$ cat src/rtl/fpu_round_arbiter.sv
// fpu_round_arbiter: round-robin share of a 2-stage IEEE 754 rounding pipeline between an adder (A) and a multiplier (B)
// Stage 1 registers the granted request and its increment decision, stage 2 registers the rounded result.
module fpu_round_arbiter #(
    parameter int EXPONENT_WIDTH    = 11,
    parameter int SIGNIFICAND_WIDTH = 52
) (
    input  logic                         clk,
    input  logic                         rst,
    input  logic                         a_valid,
    output logic                         a_ready,
    input  logic                         a_sign,
    input  logic [EXPONENT_WIDTH-1:0]    a_exponent,
    input  logic [SIGNIFICAND_WIDTH:0]   a_signif,
    input  logic [2:0]                   a_grs,
    input  logic [2:0]                   a_mode,
    input  logic                         b_valid,
    output logic                         b_ready,
    input  logic                         b_sign,
    input  logic [EXPONENT_WIDTH-1:0]    b_exponent,
    input  logic [SIGNIFICAND_WIDTH:0]   b_signif,
    input  logic [2:0]                   b_grs,
    input  logic [2:0]                   b_mode,
    output logic                         out_valid,
    input  logic                         out_ready,
    output logic                         out_tag,
    output logic                         out_sign,
    output logic [EXPONENT_WIDTH-1:0]    out_exponent,
    output logic [SIGNIFICAND_WIDTH:0]   out_signif,
    output logic                         out_inexact,
    output logic                         out_overflow
);
    localparam int EW = EXPONENT_WIDTH;
    localparam int SW = SIGNIFICAND_WIDTH;

    logic          rr;
    logic          a_win, b_win, s1_adv, s2_adv, accept;
    logic          sel_sign, sel_special, sel_any, sel_inc, sel_to_inf;
    logic [EW-1:0] sel_exp;
    logic [SW:0]   sel_signif;
    logic [2:0]    sel_grs, sel_mode, md;

    logic          s1_valid, s1_tag, s1_sign, s1_inc, s1_inexact, s1_to_inf;
    logic [EW-1:0] s1_exp;
    logic [SW:0]   s1_signif;

    logic [SW+1:0] sum;
    logic          carry, ovf;
    logic [EW-1:0] new_exp, round_exp;
    logic [SW:0]   round_signif;

    always_comb begin
        a_win       = a_valid & (~b_valid | ~rr);
        b_win       = b_valid & ~a_win;
        s1_adv      = ~s1_valid | ~out_valid | out_ready;
        s2_adv      = ~out_valid | out_ready;
        a_ready     = ~rst & s1_adv & a_win;
        b_ready     = ~rst & s1_adv & b_win;
        accept      = a_ready | b_ready;
        sel_sign    = b_win ? b_sign : a_sign;
        sel_exp     = b_win ? b_exponent : a_exponent;
        sel_signif  = b_win ? b_signif : a_signif;
        sel_grs     = b_win ? b_grs : a_grs;
        sel_mode    = b_win ? b_mode : a_mode;
        md          = sel_mode > 3'd4 ? 3'd0 : sel_mode;
        sel_special = &sel_exp;
        sel_any     = |sel_grs;
        // Inf/NaN operands pass through untouched, so they never round or flag
        sel_inc     = sel_special ? 1'b0 :
                      md == 3'd0  ? sel_grs[2] & (sel_grs[1] | sel_grs[0] | sel_signif[0]) :
                      md == 3'd1  ? sel_grs[2] :
                      md == 3'd2  ? ~sel_sign & sel_any :
                      md == 3'd3  ? sel_sign & sel_any : 1'b0;
        sel_to_inf  = md <= 3'd1 | (md == 3'd2 & ~sel_sign) | (md == 3'd3 & sel_sign);
    end

    always_comb begin
        sum          = {1'b0, s1_signif} + (SW+2)'(s1_inc);
        carry        = sum[SW+1];
        new_exp      = s1_exp + EW'(carry);
        ovf          = carry & (&new_exp);
        round_exp    = ovf ? (s1_to_inf ? {EW{1'b1}} : {{(EW-1){1'b1}}, 1'b0}) : new_exp;
        round_signif = ovf ? (s1_to_inf ? {(SW+1){1'b0}} : {(SW+1){1'b1}}) :
                       carry ? {1'b1, {SW{1'b0}}} : sum[SW:0];
    end

    always_ff @(posedge clk or posedge rst) begin
        if (rst) begin
            rr           <= 1'b0;
            s1_valid     <= 1'b0;
            s1_tag       <= 1'b0;
            s1_sign      <= 1'b0;
            s1_exp       <= '0;
            s1_signif    <= '0;
            s1_inc       <= 1'b0;
            s1_inexact   <= 1'b0;
            s1_to_inf    <= 1'b0;
            out_valid    <= 1'b0;
            out_tag      <= 1'b0;
            out_sign     <= 1'b0;
            out_exponent <= '0;
            out_signif   <= '0;
            out_inexact  <= 1'b0;
            out_overflow <= 1'b0;
        end else begin
            if (s1_adv) begin
                s1_valid <= accept;
                if (accept) begin
                    rr         <= a_win;
                    s1_tag     <= b_win;
                    s1_sign    <= sel_sign;
                    s1_exp     <= sel_exp;
                    s1_signif  <= sel_signif;
                    s1_inc     <= sel_inc;
                    s1_inexact <= sel_any & ~sel_special;
                    s1_to_inf  <= sel_to_inf;
                end
            end
            if (s2_adv) begin
                out_valid <= s1_valid;
                if (s1_valid) begin
                    out_tag      <= s1_tag;
                    out_sign     <= s1_sign;
                    out_exponent <= round_exp;
                    out_signif   <= round_signif;
                    out_inexact  <= s1_inexact;
                    out_overflow <= ovf;
                end
            end
        end
    end
endmodule

$ cat config.mk
export PLATFORM = ihp-sg13g2
export DESIGN_NAME = fpu_round_arbiter
export DESIGN_NICKNAME = d
export VERILOG_FILES = /design/src/rtl/fpu_round_arbiter.sv
export SDC_FILE = /design/constraint.sdc
export NUM_CORES = 1
export LEC_CHECK = 0
export ABC_CLOCK_PERIOD_IN_PS = 10600
export BUFFER_PORTS_ARGS = -buffer_cell sg13g2_buf_2
export CAP_MARGIN = 20
export CORE_MARGIN = 30
export CORE_UTILIZATION = 59
export CTS_CLUSTER_SIZE = 4
export DETAILED_ROUTE_END_ITERATION = 10
export PLACE_DENSITY = 0.9
export SYNTH_ARGS = -nofsm -noshare
export SYNTH_HDL_FRONTEND = slang
export SYNTH_SLANG_ARGS = --single-unit
$ cat constraint.sdc
create_clock -name clk -period 10.6 [get_ports clk]
set_input_delay 1.59 -clock clk [delete_from_list [all_inputs] [get_ports clk]]
set_output_delay 1.59 -clock clk [all_outputs]
set_load 0.01 [all_outputs]
==> summary.md <==
| Metric | Value |
|---|---|
| Seq cells post-synth | between 100 and 150 |
| Max-slew violation count | 0 |
| Initial Util | about 60% |
| Vias | 7000 |
| Final min period | 3.92 ns |
| Final cell count without fillers | 1108 |
| Sw power | roughly 440 uW |
| Place WS | 6.70 ns |
| Most common cell after layout, fill and taps aside | buf_2 |
| First-pass GRT wire length | 51.5 mm |
| # hold bufs at CTS | 0 |
| Dominant synthesized flop cell | dfrbpq_1 |
| Pint | 1.53 mW |
| LEAKAGE | 543 nW |
| Area delta synth->final | 24.2% |
| Failing checks | max-fanout violations |
| Setup Skew | between 0.005 and 0.006 ns |
| CP Capture Type | output port |
| Die Y | around 220 um |
| Power per cell area | 109 nW/um^2 |
| Sw Share | 22.2% |
| GR Overflow Total | 0 |
| Register share of total power | 49.7% |
| Post-DP HPWL | between 20 and 30 mm |
| Period utilization | between 30% and 40% |
| Most frequent cells in the layout | 217 x buf_2, 140 x dfrbpq_1, 129 x mux2_1 |
| Initial antenna violation count | 0 |
| Core area | 24200 um^2 |
| # port buffers | 217 |
| PostCTS Resize Cnt | 0 |
| Crit-path max FO | 7 |
| Placer's final routability congestion estimate | 0.613 |
| Hold Crit Depth | 2 |
| ANT nets after route | 0 |
| Rel. slew slack | between 70% and 80% |
| Combinational share of power | 17.7% |
| Routed WL per cell | 31.0 um |
| Clk sinks | 140 |
| Clock power share | approximately 33% |
| Clock buffer depth | 3 |
| Arr. time, crit path | roughly 2.3 ns |
| Worst-path clk slew | approximately 0.020 ns |
| Largest net degree at the start of global routing | 17 |
| Vias per cell | 6.32 |
| Die area | roughly 47000 um^2 |
| Max VDD drop | 2.44 mV |
| Seq/Total Area, Yosys | 47.5% |
| Setup Buffers After CTS | 0 |
| Clock root buffer | buf_8 |
| Total power after layout | 1.96 mW |
| Synth unique cells | 31 |
| Setup Viol. Count Final | 0 |
| FF-to-FF path depth | 8 |
| Final hold violation count | 0 |
| Mean Syn Cell Area | between 15 and 20 um^2 |
| Status | finished, violations left |
| Row count | 41 |
| Slew @ Worst Pin | 0.506 ns |
| CTS tree | built |
| Post-Syn Instances | 814 |
| Critical Path RT | ~9.0 ns |
| Dpl cells | about 1000 |
| Critical path launch point type | primary input |
| DR iter-0 viols | approximately 530 |
| Layout cell share with drive strength beyond 1 | 24.2% |
| Total CTS buffers | 49 |
| Maxcap violations | 0 |
| Number of synthesis warnings | 1 |
| WS Path Type | in -> out |
| Final wirelength | 34.4 mm |
| Pre-Repair DR Iteration Count | 5 |
| N_diodes | 0 |
| Well-tap cell count | 0 |
| Post-Syn Area | 14500 um^2 |
| RSZ-0062 raised after global routing | no |
| Number of global-route vias before repair | 7177 |
| FMAX | ~250 MHz |
| # IOs | approximately 220 |
| Layout Nets | 1245 |
| # DRC | 0 |
| Die X | 217 um |
| PnR worst setup slack | 6.68 ns |
| Layout Utilization | 74.2% |
| Skew-Pair Late Insertion Delay | 0.37 ns |
| Pins over their fanout limit | 1 |
| Syn nets | between 900 and 1000 |
| Min-Delay Path Class | reg -> reg |
| Final TNS setup | 0 ns |
| Gr usage total | 9.49% |
| H-tree Lvls | 5 |
[metrics by stage]
step / hold slack, ns / instance area [um^2]
4_1_cts: 0.282 / 17900
6_report: 0.279 / 17900
2_1_floorplan: 0.282 / 14500
3_5_place_dp: 0.276 / 16400
5_1_grt: 0.290 / 17900
3_3_place_gp: 0.272 / 16400
[critical path, cell delays in order]
cell and delay (ns):
buf_2 0.07, nor2b_1 0.10, nor2_1 0.26, nand2_1 0.17, inv_1 0.06, buf_2 0.09
[worst paths after layout]
kind | start | end | slack (ns)
worst max-delay path | a_valid | b_ready | 6.68
worst min-delay path | out_exponent[8] | out_exponent[8] | 0.28
worst max register to register | s1_signif[8] | out_signif[18] | 8.01
worst min register to register | out_exponent[8] | out_exponent[8] | 0.28
max in group asynchronous | rst | s1_signif[51] | 8.09
min in group asynchronous | rst | out_signif[36] | 1.72
[power by group through the flow]
stage               registers, mW  logic [mW]  clock network, mW
CTS                         0.977       0.351              0.645
detailed placement          0.980       0.347                  0
finish                      0.976       0.347              0.641
global placement            0.974       0.340                  0
global route                0.989       0.380              0.670
floorplan                   0.978       0.201                  0
[sequential cells by signal, summed over array words and instances, names as in the netlist]
register / count
out_overflow: 1
out_tag: 1
out_exponent: 11
out_sign: 1
s1_inc: 1
out_signif: 53
s1_to_inf: 1
s1_sign: 1
s1_signif: 53
rr: 1
s1_valid: 1
s1_tag: 1
out_valid: 1
s1_exp: 11
s1_inexact: 1
out_inexact: 1
[cell families (layout without fill, tap and decap cells)]
family                    count (synthesis)  after routing  synth area share, %
xor gates and xnor gates                 43             43                 4.32
buffers and inverters                    90            384                 5.40
and+or+nand+nor                         310            310                 19.6
muxes                                   129            129                 16.2
AOI/OAI and AO/OA                       102            102                 7.07
DFF                                     140            140                 47.5
[final cells by class]
type                    instances  area [um^2]
flip-flops and latches        140         6860
multi-input cells             584         6810
fillers                       978         6230
repair buffers                306         2610
clock buffers                  49         1500
inverters                      17         92.5
clock inverters                12         65.3
[metal layers]
metal   routed length (um)  GRT usage [%]  up-vias
Metal4                 908         0.0918        2
Metal2               17400           23.2     3259
Metal1                   -              -     3571
Metal3               16100           15.5      168
Metal5                  14              0        -
[cell usage after synthesis (all sizes together) (3+ instances only)]
cell type	n	share of area, %
dfrbpq	140	47
mux2	129	16
buf	73	4.8
nor2	73	3.7
nand2	62	3.1
o21ai	57	3.6
nand3	51	3.2
nand4	28	2.1
xor2	28	2.8
a21oi	22	1.4
nor4	22	1.7
and2	20	1.3
inv	17	0.64
xnor2	15	1.5
a21o	14	1.2
and4	14	1.4
nor3	12	0.80
a221oi	8	0.80
nand2b	7	0.44
or4	7	0.70
and3	5	0.44
nand3b	3	0.26
Power figures use the tool's default switching activity.
